==> config.mk <==
export PLATFORM = ihp-sg13g2
export DESIGN_NAME = alu_fu_pipe_flat
export DESIGN_NICKNAME = d
export VERILOG_FILES = /design/src/rtl/alu_pkg.sv /design/src/rtl/alu_fu_pipe_if.sv /design/src/rtl/Alu.sv /design/src/rtl/alu_fu_pipe.sv /design/src/flat_wrapper.sv
export SDC_FILE = /design/constraint.sdc
export NUM_CORES = 1
export LEC_CHECK = 0
export ABC_CLOCK_PERIOD_IN_PS = 3000
export BUFFER_PORTS_ARGS = -buffer_cell sg13g2_buf_1
export CAP_MARGIN = 30
export CORE_MARGIN = 20
export CORE_UTILIZATION = 60
export CTS_BUF_LIST = sg13g2_buf_4 sg13g2_buf_8
export CTS_CLUSTER_DIAMETER = 30
export CTS_CLUSTER_SIZE = 7
export DETAILED_ROUTE_END_ITERATION = 6
export GPL_TIMING_DRIVEN = 0
export PLACE_DENSITY_LB_ADDON = 0.2
export SLEW_MARGIN = 20
export SYNTH_ARGS = -nofsm -noshare
export SYNTH_HDL_FRONTEND = slang
export SYNTH_HIERARCHICAL = 1
export SYNTH_SLANG_ARGS = --single-unit
==> constraint.sdc <==
create_clock -name clk -period 3 [get_ports clk]
set_input_delay 0.6 -clock clk [delete_from_list [all_inputs] [get_ports clk]]
set_output_delay 0.6 -clock clk [all_outputs]
set_load 0.01 [all_outputs]
==> src/rtl/alu_pkg.sv <==
`default_nettype none
// ============================================================
// alu_pkg : shared opcode encodings, data width and operand bundle
// Rev 1.0
// ============================================================
package alu_pkg;

   localparam int DATA_W = 32;

   localparam logic [3:0] ADD     = 4'h0;
   localparam logic [3:0] NEGA    = 4'h1;
   localparam logic [3:0] AND     = 4'h2;
   localparam logic [3:0] OR      = 4'h3;
   localparam logic [3:0] XOR     = 4'h4;
   localparam logic [3:0] INVA    = 4'h5;
   localparam logic [3:0] SELAB   = 4'h6;
   localparam logic [3:0] SELBA   = 4'h7;
   localparam logic [3:0] SUB     = 4'h8;
   localparam logic [3:0] ALTB    = 4'h9;
   localparam logic [3:0] ALTEB   = 4'hA;
   localparam logic [3:0] AGTB    = 4'hB;
   localparam logic [3:0] AGTEB   = 4'hC;
   localparam logic [3:0] AEQB    = 4'hD;
   localparam logic [3:0] ANEQB   = 4'hE;
   localparam logic [3:0] SELXORB = 4'hF;

   typedef struct packed {
      logic [DATA_W-1:0] a;
      logic [DATA_W-1:0] b;
      logic [3:0]        inst;
      logic              sel;
   } alu_op_t;

endpackage
`default_nettype wire

==> src/rtl/alu_fu_pipe_if.sv <==
`default_nettype none
// ============================================================
// alu_fu_pipe_if : issue/response handshake bundle for alu_fu_pipe
// Rev 1.0
// ============================================================
interface alu_fu_pipe_if #(
   parameter int TAG_W = 4
);
   logic                       in_valid;
   logic                       in_ready;
   logic [alu_pkg::DATA_W-1:0] in_a;
   logic [alu_pkg::DATA_W-1:0] in_b;
   logic [3:0]                 in_inst;
   logic                       in_sel;
   logic [TAG_W-1:0]           in_tag;
   logic                       out_valid;
   logic                       out_ready;
   logic [alu_pkg::DATA_W-1:0] out_z;
   logic                       out_zero;
   logic                       out_ovf;
   logic [TAG_W-1:0]           out_tag;
   logic                       busy;

   modport master (
      output in_valid, in_a, in_b, in_inst, in_sel, in_tag, out_ready,
      input  in_ready, out_valid, out_z, out_zero, out_ovf, out_tag, busy
   );

   modport slave (
      input  in_valid, in_a, in_b, in_inst, in_sel, in_tag, out_ready,
      output in_ready, out_valid, out_z, out_zero, out_ovf, out_tag, busy
   );
endinterface
`default_nettype wire

==> src/rtl/Alu.sv <==
`default_nettype none
// ============================================================
// Alu : combinational 32-bit ALU, 16 opcodes, signed compares
// Rev 1.0
// ============================================================
module Alu
   import alu_pkg::*;
(
   input  wire logic [DATA_W-1:0] a,
   input  wire logic [DATA_W-1:0] b,
   input  wire logic [3:0]        inst,
   input  wire logic              sel,
   output logic      [DATA_W-1:0] z
);
   logic lt;
   logic eq;

   assign lt = $signed(a) < $signed(b);
   assign eq = (a == b);

   // Compare opcodes return a single flag bit in Z[0]
   always_comb begin
      z = '0;
      case (inst)
         ADD:     z = a + b;
         NEGA:    z = '0 - a;
         AND:     z = a & b;
         OR:      z = a | b;
         XOR:     z = a ^ b;
         INVA:    z = ~a;
         SELAB:   z = sel ? b : a;
         SELBA:   z = sel ? a : b;
         SUB:     z = a - b;
         ALTB:    z = {{(DATA_W-1){1'b0}}, lt};
         ALTEB:   z = {{(DATA_W-1){1'b0}}, lt | eq};
         AGTB:    z = {{(DATA_W-1){1'b0}}, ~(lt | eq)};
         AGTEB:   z = {{(DATA_W-1){1'b0}}, ~lt};
         AEQB:    z = {{(DATA_W-1){1'b0}}, eq};
         ANEQB:   z = {{(DATA_W-1){1'b0}}, ~eq};
         SELXORB: z = {{(DATA_W-1){1'b0}}, sel ^ b[0]};
         default: z = '0;
      endcase
   end
endmodule
`default_nettype wire

==> src/rtl/alu_fu_pipe.sv <==
`default_nettype none
// ============================================================
// alu_fu_pipe : two-stage valid/ready functional unit around Alu
// Rev 1.0
// ============================================================
module alu_fu_pipe
   import alu_pkg::*;
#(
   parameter int TAG_W = 4
) (
   input  wire logic    clk,
   input  wire logic    rst,
   alu_fu_pipe_if.slave bus
);
   logic              s1_valid_q, s1_valid_d;
   alu_op_t           s1_op_q,    s1_op_d;
   logic [TAG_W-1:0]  s1_tag_q,   s1_tag_d;
   logic              s2_valid_q, s2_valid_d;
   logic [DATA_W-1:0] s2_z_q,     s2_z_d;
   logic              s2_zero_q,  s2_zero_d;
   logic              s2_ovf_q,   s2_ovf_d;
   logic [TAG_W-1:0]  s2_tag_q,   s2_tag_d;

   logic              s1_adv;
   logic              in_ready;
   logic              accept;
   logic              s2_load;
   logic [DATA_W-1:0] alu_z;
   logic              z_ovf;

   Alu alu_core (
      .a    (s1_op_q.a),
      .b    (s1_op_q.b),
      .inst (s1_op_q.inst),
      .sel  (s1_op_q.sel),
      .z    (alu_z)
   );

   always_comb begin
      z_ovf = 1'b0;
      case (s1_op_q.inst)
         ADD:     z_ovf = (s1_op_q.a[DATA_W-1] == s1_op_q.b[DATA_W-1]) &&
                          (alu_z[DATA_W-1] != s1_op_q.a[DATA_W-1]);
         SUB:     z_ovf = (s1_op_q.a[DATA_W-1] != s1_op_q.b[DATA_W-1]) &&
                          (alu_z[DATA_W-1] != s1_op_q.a[DATA_W-1]);
         NEGA:    z_ovf = (s1_op_q.a == {1'b1, {(DATA_W-1){1'b0}}});
         default: z_ovf = 1'b0;
      endcase
   end

   // in_ready is combinational through out_ready so a full pipe can drain and refill in one cycle
   assign s1_adv   = !s2_valid_q || bus.out_ready;
   assign in_ready = !s1_valid_q || s1_adv;
   assign accept   = bus.in_valid && in_ready;
   assign s2_load  = s1_valid_q && s1_adv;

   always_comb begin
      s1_valid_d = s1_valid_q;
      s1_op_d    = s1_op_q;
      s1_tag_d   = s1_tag_q;
      s2_valid_d = s2_valid_q;
      s2_z_d     = s2_z_q;
      s2_zero_d  = s2_zero_q;
      s2_ovf_d   = s2_ovf_q;
      s2_tag_d   = s2_tag_q;

      if (accept) begin
         s1_valid_d   = 1'b1;
         s1_op_d.a    = bus.in_a;
         s1_op_d.b    = bus.in_b;
         s1_op_d.inst = bus.in_inst;
         s1_op_d.sel  = bus.in_sel;
         s1_tag_d     = bus.in_tag;
      end else if (s2_load) begin
         s1_valid_d = 1'b0;
      end

      if (s2_load) begin
         s2_valid_d = 1'b1;
         s2_z_d     = alu_z;
         s2_zero_d  = (alu_z == '0);
         s2_ovf_d   = z_ovf;
         s2_tag_d   = s1_tag_q;
      end else if (bus.out_ready) begin
         s2_valid_d = 1'b0;
      end
   end

   always_ff @(posedge clk or posedge rst) begin
      if (rst) begin
         s1_valid_q <= 1'b0;
         s1_op_q    <= '0;
         s1_tag_q   <= '0;
         s2_valid_q <= 1'b0;
         s2_z_q     <= '0;
         s2_zero_q  <= 1'b0;
         s2_ovf_q   <= 1'b0;
         s2_tag_q   <= '0;
      end else begin
         s1_valid_q <= s1_valid_d;
         s1_op_q    <= s1_op_d;
         s1_tag_q   <= s1_tag_d;
         s2_valid_q <= s2_valid_d;
         s2_z_q     <= s2_z_d;
         s2_zero_q  <= s2_zero_d;
         s2_ovf_q   <= s2_ovf_d;
         s2_tag_q   <= s2_tag_d;
      end
   end

   assign bus.in_ready  = in_ready;
   assign bus.out_valid = s2_valid_q;
   assign bus.out_z     = s2_z_q;
   assign bus.out_zero  = s2_zero_q;
   assign bus.out_ovf   = s2_ovf_q;
   assign bus.out_tag   = s2_tag_q;
   assign bus.busy      = s1_valid_q || s2_valid_q;
endmodule
`default_nettype wire

==> src/flat_wrapper.sv <==
// flat-port wrapper written by rule: the top's interface ports become plain ports
module alu_fu_pipe_flat import alu_pkg::*;
#(
   parameter int TAG_W = 4
)
  (clk, rst, bus_in_valid, bus_in_a, bus_in_b, bus_in_inst, bus_in_sel, bus_in_tag, bus_out_ready, bus_in_ready, bus_out_valid, bus_out_z, bus_out_zero, bus_out_ovf, bus_out_tag, bus_busy);
  alu_fu_pipe_if #(.TAG_W(TAG_W)) bus_i ();
  input  wire logic clk;
  input  wire logic rst;
  input wire logic [$bits(bus_i.in_valid)-1:0] bus_in_valid;
  input wire logic [$bits(bus_i.in_a)-1:0] bus_in_a;
  input wire logic [$bits(bus_i.in_b)-1:0] bus_in_b;
  input wire logic [$bits(bus_i.in_inst)-1:0] bus_in_inst;
  input wire logic [$bits(bus_i.in_sel)-1:0] bus_in_sel;
  input wire logic [$bits(bus_i.in_tag)-1:0] bus_in_tag;
  input wire logic [$bits(bus_i.out_ready)-1:0] bus_out_ready;
  output wire logic [$bits(bus_i.in_ready)-1:0] bus_in_ready;
  output wire logic [$bits(bus_i.out_valid)-1:0] bus_out_valid;
  output wire logic [$bits(bus_i.out_z)-1:0] bus_out_z;
  output wire logic [$bits(bus_i.out_zero)-1:0] bus_out_zero;
  output wire logic [$bits(bus_i.out_ovf)-1:0] bus_out_ovf;
  output wire logic [$bits(bus_i.out_tag)-1:0] bus_out_tag;
  output wire logic [$bits(bus_i.busy)-1:0] bus_busy;
  assign bus_i.in_valid = bus_in_valid;
  assign bus_i.in_a = bus_in_a;
  assign bus_i.in_b = bus_in_b;
  assign bus_i.in_inst = bus_in_inst;
  assign bus_i.in_sel = bus_in_sel;
  assign bus_i.in_tag = bus_in_tag;
  assign bus_i.out_ready = bus_out_ready;
  assign bus_in_ready = bus_i.in_ready;
  assign bus_out_valid = bus_i.out_valid;
  assign bus_out_z = bus_i.out_z;
  assign bus_out_zero = bus_i.out_zero;
  assign bus_out_ovf = bus_i.out_ovf;
  assign bus_out_tag = bus_i.out_tag;
  assign bus_busy = bus_i.busy;
  alu_fu_pipe #(.TAG_W(TAG_W)) u_core (.clk(clk), .rst(rst), .bus(bus_i));
endmodule
; ---- Word-level counts from Yosys, hierarchy flattened
; Index checks and enable logic that the tools add are counted.
[word_totals]
ff_bits = 113
romBits = 0
inputBits = 77
latch_bits = 0
wordCells = 65
n_memories = 0
out_inout_bits = 41
ram_bits = 0
[op_classes]
add_sub_neg = 3
n_shift = 0
div = 0
n_mux = 8
reduce_logical = 13
multipliers = 0
bitwise_logic = 9
eq_ne = 20
order_cmp = 1
[op_table]
columns = op, count
row1 = 32-bit one-hot mux with 16 select lines, 1
row2 = 32-bit 2-to-1 mux, 2
row3 = 32-bit adder, 1
row4 = 32-bit AND, 1
row5 = 32-bit == test, 1
row6 = "32-bit == test, second input constant", 1
row7 = "4-bit == test, second input constant", 8
row8 = 32-bit zero test, 1
row9 = 32-bit less-than comparator, 1
row10 = 32-bit inverter, 1
row11 = 32-bit OR, 1
row12 = "1-bit by 32-bit subtractor with 32-bit output, first input constant", 1
row13 = 32-bit subtractor, 1
row14 = 32-bit XOR, 1
row15 = "4-bit by 3-bit == test with 1-bit output, second input constant", 4
row16 = "4-bit by 2-bit == test with 1-bit output, second input constant", 2
row17 = "4-bit by 1-bit == test with 1-bit output, second input constant", 1
row18 = 1-bit logical AND, 4
row19 = 4-bit zero test, 1
row20 = 1-bit 2-to-1 mux, 4
row21 = 2-bit nonzero test, 2
row22 = 1-bit logical OR, 3
row23 = 1-bit inverter, 3
row24 = 1-bit one-hot mux with 3 select lines, 1
row25 = 5 further kinds, 7

; ---- Depth between registers and ports, before layout
; Gate-level depths: netlist (run 1).
[depth]
word_depth = 7
mapped_depth = 21
ltp_nobuf = 17

; ---- Modules after synthesis
; The synthesis (run 1) kept the hierarchy.
[modules_own_cells]
columns = module, cells_per_inst, instances, seq_area_each_um2, area_each_um2
row1 = Alu, 1069, 1, 0.0, 10095.9
row2 = alu_fu_pipe, 278, 1, 5535.7, 8406.1

; ---- Worst setup path before layout (run 1)
; Ideal clock, no wire load.
[synth_timing]
path_kind = flip-flop to flip-flop
from = register u_core/s1_op_q[39] (netlist name)
to = register u_core.s2_zero_q, in the netlist u_core/bus.out_zero
setup_time_ps = 117
stages_incl_launch_ff = 20
n_path_buf = 2
required_ps = 2883
t_arrival_ps = 2503
slack_ps = 380
period_less_slack_ps = 2620
path_cell_list = dfrbpq_1 buf_8 nor3_2 nand4_1 buf_4 nor4_2 nand4_1 or3_1 nor3_2 nor2b_2 nand2_2 nor3_2 and2_1 xnor2_1 a221oi_1 o21ai_1 nor4_1 nand4_1 nor3_1 a21o_1
[synth_via]
word_cells_on_any_way = 17
classes_between = add/sub: 3 / order compare: 1 / eq/ne: 1 / mux: 3 / bitwise: 8 / reduce/logical: 1
[synth_rtl]
columns = element, line
row1 = start: declaration, alu_fu_pipe.sv:16  ; alu_op_t s1_op_q, s1_op_d;
row2 = start signal: assignment, alu_fu_pipe.sv:101  ; s1_op_q <= s1_op_d;
row3 = "32-bit subtractor, or another cell as far along", Alu.sv:33  ; SUB: z = a - b;
row4 = 32-bit one-hot mux with 16 select lines (*), Alu.sv:24  ; case (inst)
row5 = net u_core.alu_z[31], alu_fu_pipe.sv:28  ; logic [DATA_W-1:0] alu_z;
row6 = 32-bit zero test (*), alu_fu_pipe.sv:81  ; s2_zero_d = (alu_z == '0);
row7 = end signal: assignment, alu_fu_pipe.sv:105  ; s2_zero_q <= s2_zero_d;
row8 = end: declaration, alu_fu_pipe.sv:20  ; logic s2_zero_q, s2_zero_d;
; Mark *: on every way through the listed nets, which the timed path passes. The rest lies on a longest branch.
; A chain may end at the register's enable or synchronous reset.

; ---- Final worst setup path (run 1)
[layout_timing]
from = register u_core/s1_op_q[38] (netlist name)
to = register u_core.s2_zero_q, in the netlist u_core/bus.out_zero
; The elaborated chain is that of the path after synthesis.

==> flow_metrics.tcl, run 1 <==
set metrics [dict create \
    n_antenna_cell 0 \
    ir_drop_mv 16.6 \
    die_y_microns 216 \
    finalCoreUtilization_pct 76.4 \
    cp-start-kind "flop" \
    clock.fmax_mhz 316 \
    place_worst_setup_slack_ns -0.750 \
    detailed_place_hpwl_mm 42.8 \
    vias_in_the_first_global_route 11433 \
    postSynth.topFlopCell "dfrbpq_1" \
    crit_path_max_fanout 4 \
    synth.net_count 1424 \
    ioPinCount 118 \
    rr_startpoint "u_core/s1_op_q[38]" \
    vias 12429 \
    min_path_type "reg -> reg" \
    first_pass_grt_wire_length_mm 82.6 \
    setup_slack_ns -0.162 \
    drt-wirelength-per-cell_microns 32.5 \
    finalCriticalPeriod_ns 3.16 \
    crit_type "reg -> reg" \
    placement.io_buffers 117 \
    rows 45 \
    yosys_warnings 5 \
    holdBufCountCts 0 \
    floorplan.initialDensity_pct 62.1 \
    cts.htree.levels 5 \
    antenna_found_initial 0 \
    capture_point_of_the_worst_reg_to_reg_path "u_core/bus.out_zero" \
    coreArea_sq_mm 0.0298 \
    tritoncts_num_sinks 113 \
    setup_total_negative_slack_ns -0.270 \
    slew-limit-headroom_pct 75.7 \
    r2r_setup_slack_ns -0.16 \
    synth.avg_cell_area_sq_um 13.7 \
    cts_tree "built" \
    multiInputGateArea_sq_mm 0.0116 \
    sequential_cell_area_sq_mm 0.00557 \
    ant_nets 0 \
    timing.final.max_slew_violations 0 \
    count_of_tritonroute_iterations_in_the_first_routing_pass 5 \
    track_usage_pct 15.8 \
    crit_arrival_ns 3.35 \
    drc_marker_count_from_the_first_detailed_route_iteration 1205 \
    synth.distinct_cells 37 \
    place_congestion 0.555 \
    ff2ff_path_depth 22 \
    actual_transition_at_the_worst_max_transition_pin_ns 0.610 \
    report.final.setup_viol 2 \
    cts_made_buffers 49 \
    postSynthRegisterBits 113 \
    cts.path.max_buffers 3 \
    timing.final.hold_violations 0 \
    failed_checks "max-fanout violations, negative setup slack" \
    pin_count_of_the_biggest_net_entering_global_routing 17 \
    hold_path_startpoint "u_core/bus.out_zero" \
    cell_area_after_technology_mapping_sq_mm 0.0185 \
    synth_cells 1347 \
    synth-seq-area-share_pct 29.9 \
    clockRootBuffer "buf_8" \
    routed_wirelength_mm 56.8 \
    worst_clock_skew_ns 0.0186 \
    fp.dieArea_sq_mm 0.0465 \
    run_status "complete, but fails checks" \
    total_leakage_power_nw 611 \
    insertion_delay_ns 0.31 \
    power_density_mw_per_mm2 323 \
    post-route-period-util_pct 105 \
    fin_worst_hold_slack_ns 0.310 \
    drc 0 \
    path_clk_slew_ns 0.02 \
    dp.cells 1572 \
    die_x_microns 216 \
    capture_endpoint_of_the_worst_hold_path "u_core/bus.out_zero" \
    timing.max_cap.violations 0 \
    taps 0 \
    required_ns 3.19 \
    globalRouteOverflowTotal 0 \
    element_type_at_the_critical_path_end "flop" \
    layout.nets 1810 \
    drv_fanout 1 \
    grt_setup_unrepaired "yes" \
    avgViaCountPerCell 7.12 \
    n_fill_cell 1298 \
    min_delay_path_depth 1 \
    final_cell_count_without_fillers 1746 \
    final_layout_size_suffix_gt1_share_pct 11.0 \
    flow.area_growth_from_synthesis_pct 23.1 \
]
[state kept, by name (all words and copies together) (netlist names)]
name                  cells
u_core/bus.out_zero       1
u_core/s1_valid_q         1
u_core/s1_op_q           69
u_core/bus.out_tag        4
u_core/s1_tag_q           4
u_core/bus.out_z         32
u_core/bus.out_valid      1
u_core/bus.out_ovf        1
[metal layers]
metal	vias to the layer above	part of all wire, %	GRT usage, %	wire length [microns]
Metal2	5673	41	36.0	23300
Metal5	-	0.96	0.0456	543
Metal3	1068	45	26.0	25400
Metal4	66	13	2.54	7550
Metal1	5622	-	-	-
[logic make-up (layout without fill, tap and decap cells)]
group	Yosys count	count (layout)	synth area share, %
AOI/OAI and AO/OA	374	374	20.5
xor gates and xnor gates	87	87	6.83
buffers and inverters	173	572	8.40
DFF	113	113	29.9
muxes	116	116	11.5
and+or+nand+nor	484	484	22.9
[critical path, cell delays in order, from the launching register on]
cell      delay (ns)
dfrbpq_2        0.19
buf_1           0.08
buf_2           0.08
nor3_2          0.17
nand4_1         0.13
buf_4           0.11
nor4_2          0.20
buf_1           0.13
nand4_1         0.09
buf_2           0.11
or3_1           0.20
nor3_2          0.14
nor2b_2         0.16
nand2_2         0.10
nor3_2          0.15
buf_2           0.12
o21ai_1         0.06
o21ai_1         0.11
nand3_1         0.15
nor4_1          0.19
nand4_1         0.17
nor3_2          0.11
a21o_1          0.10
[worst max-delay path by stage]
stage / start / end / slack [ns] / depth (start not counted)
6_report: u_core/s1_op_q[38] / u_core/bus.out_zero / -0.16 / 22
3_3_place_gp: u_core/s1_op_q[54] / u_core/bus.out_zero / -0.61 / 18
2_1_floorplan: rst / u_core/bus.out_ovf / 0.25 / 1
5_1_grt: u_core/s1_op_q[38] / u_core/bus.out_zero / -0.25 / 23
3_5_place_dp: u_core/s1_op_q[37] / u_core/bus.out_zero / -0.75 / 19
4_1_cts: u_core/s1_op_q[38] / u_core/bus.out_zero / 0.002 / 20
[final cells by class]
type | instances | share of cell area [%]
Clock buffer | 49 | 5.07
Sequential cell | 113 | 24.4
Clock inverter | 15 | 0.359
Inverter | 51 | 1.23
Buffer | 107 | 5.39
Timing Repair Buffer | 350 | 12.4
Multi-Input combinational cell | 1061 | 51.1
[cells in the mapped netlist, types with 33 or more instances]
master	instances	share of area [%]
mux2_1	112	11
nor2_1	103	4.0
a221oi_1	41	3.2
o21ai_1	150	7.4
inv_1	51	1.5
a21oi_1	120	5.9
dfrbpq_1	113	30
buf_1	95	3.7
nand2_1	112	4.4
nand2b_1	44	2.2
nand3_1	50	2.5
a22oi_1	33	1.9
xnor2_1	57	4.5
[cell usage in the layout, fill, tap and decap left out, drive strengths merged]
| master | count |
|---|---|
| nor4 | 26 |
| nand3b | 6 |
| inv | 66 |
| o21ai | 150 |
| a221oi | 41 |
| or3 | 6 |
| a21oi | 121 |
| nand4 | 19 |
| xnor2 | 57 |
| and3 | 6 |
| a22oi | 33 |
| a21o | 29 |
| mux2 | 115 |
| nor3 | 32 |
| or2 | 18 |
| mux4 | 1 |
| and2 | 25 |
| nor2b | 29 |
| nand2 | 115 |
| nand2b | 44 |
| xor2 | 30 |
| or4 | 5 |
| nand3 | 50 |
| nor2 | 103 |
| buf | 506 |
| dfrbpq | 113 |
[per-stage QoR]
stage                     power (W)  area, sq um
after floorplan             0.00436        18500
after global placement      0.00500        19400
after detailed placement    0.00514        20100
after CTS                   0.00716        22400
after global routing        0.00769        22800
final                       0.00736        22800
[where the power goes]
| part | internal [W] | total, W | switching [W] |
|---|---|---|---|
| registers | 0.00250 | 0.00270 | 0.000194 |
| clock network | 0.00121 | 0.00179 | 0.000586 |
| logic | 0.00122 | 0.00287 | 0.00165 |
| total | 0.00493 | 0.00736 | 0.00243 |
[timing repair]
action	CTS	global route
endpoints found under the setup margin	5	5
resized for setup	64	59
setup buffers	93	45
pin swaps	48	41
gates cloned	0	0
Note: power is estimated with default switching activity, not from simulation.
==> run 2: changes to the inputs <==
Settings changed: MAX_ROUTING_LAYER set to Metal4, SYNTH_HIERARCHICAL 1 to unset.
==> run 2 against run 1 <==
Compared with the run above:
- the run ends with max-fanout violations unresolved
- combinational power up 29%
- clock skew fell by 0.0061 ns
- global-route usage is 8.2 points higher
- setup slack gained 0.22 ns
- sequential cell count unchanged
- sequential power is 6% lower
- non-clock buffer count is 108 higher
- critical endpoint is now u_core.bus.out_zero
==> flow_metrics.tcl, run 2 <==
set metrics [dict create \
    ir_drop_mv 8.71 \
    synth.area.top_cells "dfrbpq_1, mux2_1, o21ai_1, a21oi_1, nor2_1" \
    first_pass_grt_wire_length_mm 114 \
    placement.io_buffers 117 \
    hold_path_startpoint "u_core.bus.out_z[10]" \
    die_x_microns 238 \
    routed_wirelength_mm 77.4 \
    layout.nets 2323 \
    setup_slack_ns 0.0572 \
    crit_path_max_fanout 8 \
    synth-seq-area-share_pct 23.5 \
    dp.cells 2160 \
    postSynth.topFlopCell "dfrbpq_1" \
    drc_marker_count_from_the_first_detailed_route_iteration 1913 \
    place_congestion 0.753 \
    cts_made_buffers 49 \
    drc 0 \
    floorplan.initialDensity_pct 61.9 \
    drt-wirelength-per-cell_microns 34.3 \
    antenna_found_initial 0 \
    cts_tree "built" \
    synth.net_count 1964 \
    detailed_place_hpwl_mm 61.2 \
    drv_fanout 1 \
    pin_count_of_the_biggest_net_entering_global_routing 17 \
    timing.final.hold_violations 0 \
    finalCriticalPeriod_ns 2.94 \
    synthDominantAreaCellType "dfrbpq_1" \
    vias_in_the_first_global_route 15566 \
    capture_endpoint_of_the_worst_hold_path "u_core.bus.out_z[10]" \
    metal3_wirelength_mm 36.0 \
    metal2_routed_length_mm 29.6 \
    synth.distinct_cells 39 \
    worst_clock_skew_ns 0.0125 \
    holdBufCountCts 0 \
    top_cells_by_instance_count_after_synthesis "o21ai_1, nor2_1, nand2_1, a21oi_1, buf_1" \
    post-route-period-util_pct 98.1 \
    crit_type "reg -> reg" \
    fin_total_pwr_w 0.00810 \
    cp-start-kind "flop" \
    die_y_microns 238 \
    cts.htree.levels 5 \
    vias 16537 \
    ant_nets 0 \
    power.switching_fraction_pct 37.1 \
    pwr-share-seq_pct 31.2 \
    failed_checks "max-fanout violations" \
    place_worst_setup_slack_ns -0.912 \
    synth.avg_cell_area_sq_um 12.5 \
    min_path_type "reg -> reg" \
    timing.max_cap.violations 0 \
    taps 0 \
    count_of_tritonroute_iterations_in_the_first_routing_pass 6 \
    synth.top_cell.area_share_pct 23.5 \
    report.final.setup_viol 0 \
    yosys_warnings 1 \
    element_type_at_the_critical_path_end "flop" \
    rows 51 \
    insertion_delay_ns 0.32 \
    final_cell_count_without_fillers 2259 \
    cts.path.max_buffers 3 \
    avgViaCountPerCell 7.32 \
    run_status "complete, but fails checks" \
    r2r_setup_slack_ns 0.06 \
    clock_power_share_pct 23.1 \
    timing.final.max_slew_violations 0 \
    setup_total_negative_slack_ns 0 \
    coreArea_sq_mm 0.0381 \
    comb_power_share_pct 45.7 \
    yosysMostFrequentCell "o21ai_1" \
    track_usage_pct 24.0 \
    power_density_mw_per_mm2 295 \
    synth_cells 1887 \
    mostFrequentLayoutCell "buf_1" \
    capture_point_of_the_worst_reg_to_reg_path "u_core.bus.out_zero" \
    ff2ff_path_depth 19 \
    clockRootBuffer "buf_8" \
    postSynthRegisterBits 113 \
    power_report.internal_total_w 0.00509 \
    crit_arrival_ns 3.11 \
    total_leakage_power_nw 826 \
    slew-limit-headroom_pct 81.1 \
    layout_common_cells "buf_1, o21ai_1, nor2_1, nand2_1, a21oi_1" \
    flow.area_growth_from_synthesis_pct 16.5 \
    actual_transition_at_the_worst_max_transition_pin_ns 0.474 \
    fp.dieArea_sq_mm 0.0568 \
    tritoncts_num_sinks 113 \
    min_delay_path_depth 2 \
    number_of_flip_flops_under_the_largest_register_name 69 \
    final_layout_size_suffix_gt1_share_pct 12.5 \
    wl_metal4_mm 11.8 \
    required_ns 3.17 \
    cell_area_after_technology_mapping_sq_mm 0.0236 \
    clock.fmax_mhz 340 \
    path_clk_slew_ns 0.03 \
    power_switching_w 0.00301 \
    n_antenna_cell 0 \
    globalRouteOverflowTotal 0 \
    ioPinCount 118 \
    rr_startpoint "u_core.s1_op_q[4]" \
    registers.top_by_ff_count "u_core.s1_op_q" \
]
run 2: cell types whose count changed after synthesis, moves of 20 or more:
cell and delta:
o21ai_1 +37, buf_2 +75, and2_1 +20, nor2_1 +48, a21oi_1 +24, nand2_1 +35, buf_4 +29, nor3_1 +33
nand4_1 +29, nand3_1 +31, buf_1 +31
run 2: power groups by stage:
stage               Sequential, W  Clock [W]  Combinational, W
detailed placement        0.00254          0           0.00339
global route              0.00255    0.00194           0.00392
finish                    0.00253    0.00187           0.00370
CTS                       0.00253    0.00185           0.00347
global placement          0.00255          0           0.00317
floorplan                 0.00257          0           0.00230
run 2: worst max-delay path by stage:
stage,start,to
after floorplan,rst,u_core.bus.out_ovf
after global placement,rst,u_core.s1_op_q[50]
after detailed placement,u_core.s1_op_q[1],u_core.bus.out_zero
after CTS,u_core.s1_op_q[3],u_core.bus.out_zero
after global routing,u_core.s1_op_q[4],u_core.bus.out_zero
final,u_core.s1_op_q[4],u_core.bus.out_zero
run 2: cell type report:
class,count,area [sq um]
buffer,249,2440
clock buffer,49,1160
clock inverter,15,81.6
fill,1937,10600
inverter,57,314
multi-input combinational,1460,15400
sequential,113,5540
timing repair buffer,316,2570
run 2: critical path: stages (launching register included):
cell and delay [ns]:
dfrbpq_1 0.16, buf_1 0.11, buf_2 0.11, buf_4 0.10, nor2b_2 0.11, and2_1 0.09, buf_8 0.10, buf_2 0.10
buf_4 0.10, buf_4 0.10, buf_4 0.13, buf_4 0.11, buf_4 0.11, buf_4 0.10, buf_8 0.10, a221oi_1 0.28
nand4_1 0.33, or4_1 0.23, or4_1 0.21, o21ai_1 0.09
run 2: repair_timing:
| item | in CTS | in global routing |
|---|---|---|
| setup buffers | 14 | 29 |
| pin swaps | 12 | 28 |
| endpoints found under the hold margin | 0 | 0 |
| gates resized for setup | 48 | 57 |
| setup endpoints to repair | 13 | 1 |
run 2: through the flow:
stage          area [sq um]  hold slack (ns)  utilization [%]
2_1_floorplan         23600            0.282                -
3_3_place_gp          24400            0.272             64.1
3_5_place_dp          25600            0.276             67.1
4_1_cts               27100            0.284             71.1
5_1_grt               27500            0.293             72.1
6_report              27500            0.280             72.1
run 2: metal layers:
metal	track usage [%]	vias up	part of all wire (%)
Metal3	29.0	1563	46
Metal4	3.98	0	15
Metal1	-	7418	-
Metal5	-	-	0
Metal2	37.8	7556	38
run 2: kinds of logic after synthesis:
logic type,share of synthesized area [%]
AOI/OAI and AO/OA,21.2
buffers and inverters,11.8
muxes,8.31
DFF,23.5
and+or+nand+nor,30.6
xor gates and xnor gates,4.68
